`config.mk`:
```
export PLATFORM = ihp-sg13g2
export DESIGN_NAME = countdown_timer
export DESIGN_NICKNAME = d
export VERILOG_FILES = /design/src/rtl/countdown_timer.sv
export SDC_FILE = /design/constraint.sdc
export NUM_CORES = 1
export LEC_CHECK = 0
export BUFFER_PORTS_ARGS = -buffer_cell sg13g2_buf_2
export CORE_ASPECT_RATIO = 1.75
export CORE_MARGIN = 22
export CORE_UTILIZATION = 50
export DETAILED_ROUTE_END_ITERATION = 8
export PLACE_DENSITY_LB_ADDON = 0.05
export SLEW_MARGIN = 15
export SYNTH_ARGS = -nofsm -noshare
export SYNTH_HDL_FRONTEND = slang
export SYNTH_SLANG_ARGS = --single-unit
export TNS_END_PERCENT = 20
```
`constraint.sdc`:
```
create_clock -name clk -period 2.2 [get_ports clk]
set_input_delay 0.44 -clock clk [delete_from_list [all_inputs] [get_ports clk]]
set_output_delay 0.44 -clock clk [all_outputs]
set_load 0.05 [all_outputs]
```
`src/rtl/countdown_timer.sv`:
```
// Countdown timer: 8-bit seconds counter decremented once per CLK_HZ cycles.
// Controlled by load/start/stop strobes; all outputs are registered.
module countdown_timer #(
  parameter int CLK_HZ = 50000000
) (
  input  logic       clk,
  input  logic       reset,
  input  logic       load,
  input  logic [7:0] start_value,
  input  logic       start,
  input  logic       stop,
  output logic [7:0] count,
  output logic       running,
  output logic       done,
  output logic       expired
);

  localparam int PW = (CLK_HZ > 1) ? $clog2(CLK_HZ) : 1;
  localparam logic [PW-1:0] TICK_AT = PW'(CLK_HZ - 1);

  typedef enum logic [1:0] {
    S_IDLE,
    S_RUN,
    S_PAUSE,
    S_DONE
  } state_t;

  state_t        r_state;
  state_t        w_state_nxt;
  logic [7:0]    r_count;
  logic [7:0]    w_count_nxt;
  logic [PW-1:0] r_psc;
  logic [PW-1:0] w_psc_nxt;
  logic          r_running;
  logic          r_done;
  logic          r_expired;
  logic          w_tick;
  logic          w_expire;

  always_ff @(posedge clk or posedge reset) begin
    if (reset) begin
      r_state   <= S_IDLE;
      r_count   <= 8'd0;
      r_psc     <= '0;
      r_running <= 1'b0;
      r_done    <= 1'b0;
      r_expired <= 1'b0;
    end else begin
      r_state   <= w_state_nxt;
      r_count   <= w_count_nxt;
      r_psc     <= w_psc_nxt;
      r_running <= (w_state_nxt == S_RUN);
      r_done    <= (w_state_nxt == S_DONE);
      r_expired <= w_expire;
    end
  end

  always_comb begin
    w_state_nxt = r_state;
    w_count_nxt = r_count;
    w_psc_nxt   = r_psc;
    w_tick      = (r_psc == TICK_AT);
    unique case (r_state)
      S_IDLE: begin
        if (load) begin
          w_count_nxt = start_value;
          w_psc_nxt   = '0;
        end else if (start) begin
          if (r_count == 8'd0) begin
            w_state_nxt = S_DONE;
            w_psc_nxt   = '0;
          end else begin
            w_state_nxt = S_RUN;
          end
        end
      end
      S_RUN: begin
        if (load) begin
          w_count_nxt = start_value;
          w_psc_nxt   = '0;
          if (start_value == 8'd0) begin
            w_state_nxt = S_DONE;
          end
        end else if (stop) begin
          w_state_nxt = S_PAUSE;
        end else if (w_tick) begin
          w_psc_nxt = '0;
          // Count of 0 is never decremented, so no wrap is possible.
          if (r_count <= 8'd1) begin
            w_count_nxt = 8'd0;
            w_state_nxt = S_DONE;
          end else begin
            w_count_nxt = r_count - 8'd1;
          end
        end else begin
          w_psc_nxt = r_psc + 1'b1;
        end
      end
      S_PAUSE: begin
        if (load) begin
          w_count_nxt = start_value;
          w_psc_nxt   = '0;
        end else if (start) begin
          if (r_count == 8'd0) begin
            w_state_nxt = S_DONE;
            w_psc_nxt   = '0;
          end else begin
            w_state_nxt = S_RUN;
          end
        end
      end
      S_DONE: begin
        if (load) begin
          w_count_nxt = start_value;
          w_psc_nxt   = '0;
          w_state_nxt = S_IDLE;
        end
      end
      default: begin
        w_state_nxt = S_IDLE;
      end
    endcase
    w_expire = (w_state_nxt == S_DONE) && (r_state != S_DONE);
  end

  assign count   = r_count;
  assign running = r_running;
  assign done    = r_done;
  assign expired = r_expired;

endmodule

```
[Word-level counts from Yosys, hierarchy flattened]
Index checks and enable logic that the tools add are counted.
Storage, ports and cells
  word-level logic and storage cells: 54
  register bits after elaboration: 39
Cells by class
  muxes and demuxes: 24
  reduce and logical (&&, ||, !) cells: 8
  $add $sub $neg: 2
  order comparisons: 1
  equality and inequality tests: 13
Operator list (count)
  $mux 26: 7
  $pmux 26 s3: 1
  $mux 8: 5
  $add 26x1->26 const B: 1
  $eq 26x26->1 const B: 1
  $mux 2: 9
  $logic_not 8->1: 2
  $pmux 8 s2: 1
  $le 8x1->1 const B: 1
  $sub 8x1->8 const B: 1
  $eq 2x2->1 const B: 3
  $ne 3x1->1 const B: 2
  $ne 3x3->1 const B: 2
  $pmux 2 s3: 1
  $eq 2x1->1 const B: 2
  $ne 2x2->1 const B: 2
  $reduce_and 4->1: 1
  $reduce_and 3->1: 1
  $reduce_or 3->1: 1
  $logic_not 2->1: 1
  $ne 2x1->1 const B: 1
  $reduce_or 2->1: 1
  $logic_and 1x1->1: 1

[Longest topological paths before layout]
Gate-level depths: netlist (run 1).
  depth in word-level cells: 8
  depth in mapped cells: 8
  gate-level depth less buffers: 6

[Worst setup path before layout (run 1)]
Ideal clock, no wire load.
  path type: reg2reg
  start point: register r_count[1] (netlist: count[1])
  end point: register r_psc[14]
  cell stages (with the launch flop): 8
  arrival time: 1.281 ns
  path slack: 0.802 ns
  cell sequence: dfrbpq_1 nor4_2 nand4_1 and2_1 buf_1 or4_1 a21oi_1 a21o_1
On the way
  cells in the longest elaborated chain, start to end: 3
RTL lines
  start: declaration: line 30  | logic [7:0] r_count;
  start signal: assignment: line 50  | r_count <= w_count_nxt;
  $logic_not 8->1: line 69, 104
  $ne 3x1->1 (no line)
  $reduce_and 4->1 (no line)
  end signal: assignment: line 51  | r_psc <= w_psc_nxt;
  end: declaration: line 32  | logic [PW-1:0] r_psc;
No other way between the ends.
A chain may end at the register's enable or synchronous reset.

[Worst setup path after layout (run 1)]
  start point: register r_psc[0]
  end point: register r_psc[13]
On the way
  cells in the longest elaborated chain, start to end: 5
  elaborated cells on any way between the ends: 6
  those cells by class: 1 x add/sub; 1 x eq/ne; 4 x mux
RTL lines
  $add 26x1->26 or $eq 26x26->1 (tied branches): line 96, 62
  $mux 26 (*): line 86  | end else if (w_tick) begin
  $mux 26 (*): line 84  | end else if (stop) begin
  $mux 26 (*): line 78  | if (load) begin
  $pmux 26 s3 (*): line 63  | unique case (r_state)
Mark *: on every way between the ends. The rest lies on a longest branch, timed or not. The select of a mux whose other input is x is not followed.

==> impl_metrics.csv, run 1 <==
group,metric,value,unit
status,status,"completed",
layout,drive_gt1_share,11.97,%
pwr,power_frac_clock,15.0,%
detailed_routing,via_count,2070,
setup_path,required,2.32,ns
global_route,grt_pass1_wl,12410,um
detailed_routing,viasPerCell,6.699,
flow_run,drv_cap,0,
clock_tree,cts_setup_buffers,0,
detailed_routing,route.metal3.wl,2905,um
pwr,p_per_area,462.1,nW/um^2
clock_tree,clock-sinks,39,
detailed_routing,drt-total-wl,7749,um
yosys,synthDistinctLibCells,26,
place,postPlaceCellArea,4306,sq um
global_route,grt_usage,6.324,%
timing,rsz0062_at_grt,"false",
layout,nFillCells,466,
floorplanning,core-area,7987,sq um
yosys,synth.yosys.warnings,1,
floorplanning,tapCellCount,0,
yosys,netlist_instances,270,
clock_tree,htree_levels,3,
yosys,synth_nets,283,
global_route,grt_pass1_vias,2007,
setup_path,cp-end-kind,"flip-flop",
detailed_routing,wl_per_cell,25.08,um
clock_tree,holdBufCountCts,0,
pwr,p_int,1.433,mW
detailed_routing,wl_metal4,286,um
timing,hold_viol,0,
yosys,ys_seq_area_share,46.82,%
layout,final_net_count,323,
pwr,irDropWorstVdd,0.004021,V
timing,slew_violations,0,
floorplanning,io_pins,24,
yosys,syn_avg_cell_area,15.11,sq um
global_route,antenna_found_initial,0,
yosys,ys_ff_latch,39,
clock_tree,cts_tree,"done",
place,io_buffer_count,23,
floorplanning,die-height,163.5,um
timing,relSlewSlack,85.74,%
floorplanning,start_util,51.09,%
global_route,grt_max_degree,9,
layout,final_area,4442,sq um
layout,syn2layout_area_growth,8.848,%
layout,n_antenna_cell,0,
floorplanning,rows,31,
place,gp_congestion,0.5063,
timing,fin_crit_sh,76.23,%
timing,fmax,596.3,MHz
floorplanning,dieArea,18360,sq um
setup_path,crit_path_start_kind,"flip-flop",
global_route,grt-ovfl-total,0,
pwr,cellLeakagePower,236.8,nW
detailed_routing,final_antenna_net_count,0,
timing,min_period,1.677,ns
setup_path,path_class,"flip-flop to flip-flop",
pwr,p_switching,0.6191,mW
detailed_routing,drt-initial-drc-count,111,
clock_tree,cts_root_buf,"buf_4",
pwr,p_sw_share,30.16,%
timing,drv_fanout,0,
pwr,power_frac_seq,57.7,%
clock_tree,cts_max_path_buffers,2,
clock_tree,clock_latency,0.23,ns
detailed_routing,drt_first_pass_iters,4,
clock_tree,path_clk_slew,0.04,ns
pwr,power,2.053,mW
timing,finClkSkew,0.003895,ns
clock_tree,cts_buffers,9,
floorplanning,fp.dieW,112.3,um
pwr,p_comb_share,27.2,%
place,dp_hpwl,6015,um
timing,worstMarginPinSlew,0.3576,ns
detailed_routing,drc_errors,0,
timing,setup_viol,0,
setup_path,cp.arrival,1.80,ns
detailed_routing,metal2_length,4557,um
yosys,netlist_area,4081,sq um
yosys,synthFlopType,"dfrbpq_1",
setup_path,path_max_fanout,8,
timing,final.setup.tns,0,ns
clock_tree,cts_resized,0,
min_path,hold_path.class,"flip-flop to flip-flop",
path summary, 6_finish.rpt:
kind                              endpoint  cells past startpoint  slack [ns]     start
worst min-delay path              r_psc[6]                      1        0.31  r_psc[6]
min in group asynchronous       r_state[1]                      2        0.49     reset
worst max-delay path             r_psc[13]                      6        0.52  r_psc[0]
max in group asynchronous         r_psc[2]                      4        1.16     reset
worst max register to register   r_psc[13]                      6        0.52  r_psc[0]
worst min register to register    r_psc[6]                      1        0.31  r_psc[6]
per-layer routing:
metal   track usage (%)  vias to the layer above  part of all wire, %
Metal5                0                        -                    0
Metal4                0                        0                  3.7
Metal1                -                     1083                    -
Metal3            8.406                       69                   37
Metal2            18.21                      918                   59
critical path, cell delays in order, from the launching register on:
cell and delay, ns:
dfrbpq_1 0.24, nand3_1 0.18, nor4_2 0.28, nand4_1 0.35, nand3_1 0.30, nor3_1 0.09, a21o_1 0.12
layout by cell type, fill, tap and decap left out, types with 12 or more instances in the layout:
cell,n
a21o_1,13
a21oi_1,12
buf_1,19
buf_2,23
dfrbpq_1,39
inv_1,16
nand2_1,21
nand3_1,20
nor2_1,21
o21ai_1,49
layout make-up:
type,count,area (sq um),area share (%)
flip-flops and latches,39,1911,43.01
clock inverters,1,5.443,0.1225
multi-input cells,203,1967,44.28
repair buffers,42,346.6,7.802
inverters,15,81.65,1.838
clock buffers,9,130.6,2.941
power by group through the flow:
stage / logic (mW) / registers, mW / clock network (mW)
2_1_floorplan: 0.271 / 1.31 / 0
3_3_place_gp: 0.564 / 1.19 / 0
3_5_place_dp: 0.566 / 1.19 / 0
4_1_cts: 0.566 / 1.18 / 0.317
5_1_grt: 0.613 / 1.20 / 0.340
6_report: 0.559 / 1.19 / 0.308
flip-flops by register name (all words and copies together) (netlist names):
| signal | flops |
|---|---|
| expired | 1 |
| r_psc | 26 |
| r_state | 2 |
| done | 1 |
| count | 8 |
| running | 1 |
through the flow:
stage          cells  hold WS (ns)  utilization [%]  setup WS (ns)
4_1_cts          309        0.3164            55.61         0.5402
3_5_place_dp     299        0.3044            53.91         0.5037
2_1_floorplan    270        0.2832                -         0.8022
6_report         309        0.3113            55.61         0.5229
3_3_place_gp     299        0.3006            53.91         0.4936
5_1_grt          309        0.3295            55.61         0.3871
cell families (layout without fill, tap and decap cells):
| kind of cell | after synthesis | count (layout) | share of synthesized area, % |
|---|---|---|---|
| AND/OR/NAND/NOR | 119 | 119 | 27.66 |
| AO/OA/AOI/OAI | 83 | 83 | 20.09 |
| flip-flops | 39 | 39 | 46.82 |
| buffers and inverters | 28 | 67 | 4.980 |
| multiplexers | 1 | 1 | 0.4447 |
Yosys cell counts (5+ instances only):
cell,instances,share of area [%]
a21o_1,13,4.0
a21oi_1,12,2.7
a22oi_1,8,2.1
and2_1,9,2.0
buf_1,9,1.6
dfrbpq_1,39,47
inv_1,15,2.0
nand2_1,21,3.7
nand3_1,20,4.4
nand4_1,6,1.6
nor2_1,21,3.7
nor2b_1,5,1.1
nor3_1,10,2.2
nor4_1,5,1.3
o21ai_1,49,11
or4_1,5,1.8
Power figures use the tool's default switching activity.
==> inputs of run 2 (changes only) <==
- ABC_AREA: unset -> 1
- clock period: 2.2 -> 1.4 ns (I/O delays scaled with it)
==> run 2 against run 1 <==
The flow now finishes with violations (negative setup slack). Synthesized cell count fell by 2.6%. Core utilization rose by 9.0 points. Area after synthesis fell by 7.8%. Die area fell by 5.2%. Clock skew rose by 0.0034 ns. Cell count rose by 18%.
==> impl_metrics.csv, run 2 <==
group,metric,value,unit
status,status,"finished, violations left",
status,violations,"negative setup slack",
yosys,synth_common_cells,"40 x inv_1, 39 x dfrbpq_1, 37 x nand2_1, 37 x o21ai_1, 27 x nor2_1",
detailed_routing,via_count,2127,
yosys,syn_avg_cell_area,14.31,sq um
layout,final_common_cell,"buf_1",
min_path,hold_path_startpoint,"start_value[7]",
timing,slew_violations,0,
pwr,p_comb_share,33.3,%
yosys,ys_ff_latch,39,
setup_path,cp-end-kind,"flip-flop",
pwr,p_sw_share,31.08,%
setup_path,cp.arrival,1.63,ns
yosys,yosysTopAreaCell,"dfrbpq_1",
timing,worstMarginPinSlew,0.2336,ns
pwr,p_int,2.504,mW
detailed_routing,drt-initial-drc-count,110,
layout,layoutNonFillerInstCount,365,
flow_run,drv_cap,0,
clock_tree,htree_levels,3,
layout,largest_register_ffs,26,
floorplanning,start_util,50.83,%
timing,min_period,1.517,ns
layout,n_antenna_cell,0,
yosys,yosysTopAreaCellShare,50.78,%
pwr,cellLeakagePower,182.8,nW
yosys,synth.yosys.warnings,1,
layout,syn2layout_area_growth,27.05,%
global_route,grt_pass1_vias,1981,
global_route,grt_max_degree,9,
setup_path,path_class,"flip-flop to flip-flop",
floorplanning,fp.dieW,109.6,um
global_route,grt_pass1_wl,12320,um
setup_path,crit_path_start_kind,"flip-flop",
clock_tree,clock-sinks,39,
detailed_routing,final_antenna_net_count,0,
yosys,ys_top_cells_by_area,"dfrbpq_1 51%, o21ai_1 8.9%, nand2_1 7.1%",
setup_path,required,1.51,ns
place,dp_hpwl,6049,um
floorplanning,die-height,158.8,um
layout,drive_gt1_share,21.64,%
detailed_routing,drt_first_pass_iters,4,
detailed_routing,viasPerCell,5.827,
layout,mostFrequentLayoutCells,"56 x buf_1, 40 x inv_1, 37 x o21ai_1",
timing,fmax,659.1,MHz
timing,drv_fanout,0,
layout,top_register,"r_psc",
setup_path,r2r-start,"r_psc[1]",
pwr,p_per_area,760.0,nW/um^2
timing,rsz0062_at_grt,"true",
clock_tree,cts_tree,"done",
global_route,antenna_found_initial,0,
place,post-place-ws,-0.04187,ns
floorplanning,core-area,7403,sq um
place,gp_congestion,0.5234,
detailed_routing,wl_per_cell,21.06,um
pwr,p_switching,1.129,mW
timing,fin_crit_sh,108.4,%
timing,relSlewSlack,90.68,%
floorplanning,io_pins,24,
floorplanning,tapCellCount,0,
yosys,yosysMostFrequentCell,"inv_1",
layout,final_net_count,373,
yosys,ys_seq_area_share,50.78,%
clock_tree,path_clk_slew,0.05,ns
timing,hold_slack,0.2427,ns
timing,finClkSkew,0.007316,ns
yosys,synthDistinctLibCells,22,
global_route,grt-ovfl-total,0,
detailed_routing,drc_errors,0,
global_route,grt_usage,6.450,%
pwr,irDropWorstVdd,0.005545,V
yosys,netlist_instances,263,
yosys,synth_nets,276,
timing,setup_viol,4,
layout,final_area,4781,sq um
detailed_routing,drt-total-wl,7686,um
timing,hold_viol,0,
clock_tree,cts_root_buf,"buf_4",
min_path,hold_path.class,"input port to flip-flop",
floorplanning,dieArea,17400,sq um
clock_tree,clock_latency,0.23,ns
timing,setup_ws,-0.1173,ns
floorplanning,rows,30,
yosys,netlist_area,3763,sq um
place,io_buffer_count,23,
clock_tree,cts_max_path_buffers,2,
place,postPlaceCellArea,4456,sq um
setup_path,cp-startpoint,"r_psc[1]",
pwr,power_frac_clock,15.2,%
yosys,synthFlopType,"dfrbpq_1",
setup_path,path_max_fanout,4,
clock_tree,cts_buffers,9,
layout,nFillCells,411,
timing,final.setup.tns,-0.3300,ns
place,numPlacedInstances,340,
pwr,power_frac_seq,51.5,%
run 2: cell type report:
cell class | count | area (sq um) | area share [%]
inverters | 41 | 226.8 | 4.744
multi-input cells | 180 | 1675 | 35.03
clock buffers | 15 | 174.2 | 3.643
clock inverters | 1 | 5.443 | 0.1139
flip-flops and latches | 39 | 1923 | 40.23
repair buffers | 89 | 776.6 | 16.24
run 2: what timing repair did:
action	CTS	global route
endpoints found under the setup margin	4	32
resized for setup	0	19
setup buffers	0	9
hold buffers	0	0
gates cloned	0	0
endpoints found under the hold margin	0	0
pin swaps	0	4
run 2: final timing paths:
kind	to	slack, ns	depth (start not counted)
worst max-delay path	r_psc[24]	-0.12	12
worst min-delay path	count[7]	0.24	3
worst max register to register	r_psc[24]	-0.12	12
worst min register to register	r_psc[23]	0.30	2
max in group asynchronous	r_psc[18]	0.69	4
min in group asynchronous	r_psc[10]	0.37	2
run 2: logic make-up after synthesis:
| kind of cell | share of synthesized area, % |
|---|---|
| xor+xnor | 0.3858 |
| compound gates | 16.29 |
| buf+inv | 6.751 |
| simple gates | 25.80 |
| flops | 50.78 |
run 2: worst max-delay path: stages, from the launching register on:
cell      delay (ns)
dfrbpq_2        0.19
nand2_2         0.06
nor2_2          0.07
nand4_1         0.13
nor3_2          0.11
nand3_1         0.13
nor3_2          0.10
nand3_1         0.17
nor3_2          0.16
buf_1           0.11
nand2_1         0.05
nor2b_1         0.08
nor3_2          0.05
run 2: metrics by stage:
step                total power [mW]  utilization, %
global route                   3.826           64.58
global placement               3.035           60.20
floorplan                      2.557               -
finish                         3.634           64.58
CTS                            3.601           62.62
detailed placement             3.050           60.20
run 2: power groups by stage:
stage / clock (mW) / combinational (mW) / sequential, mW
after floorplan: 0 / 0.453 / 2.10
after CTS: 0.568 / 1.17 / 1.86
final: 0.552 / 1.21 / 1.87
after global placement: 0 / 1.16 / 1.87
after detailed placement: 0 / 1.17 / 1.88
after global routing: 0.610 / 1.33 / 1.89
run 2: layer usage:
layer | up-vias | routed length (um) | global-route usage, %
Metal5 | - | 0 | 0
Metal4 | 0 | 399 | 0
Metal3 | 60 | 2670 | 7.525
Metal2 | 948 | 4616 | 19.91
Metal1 | 1119 | - | -
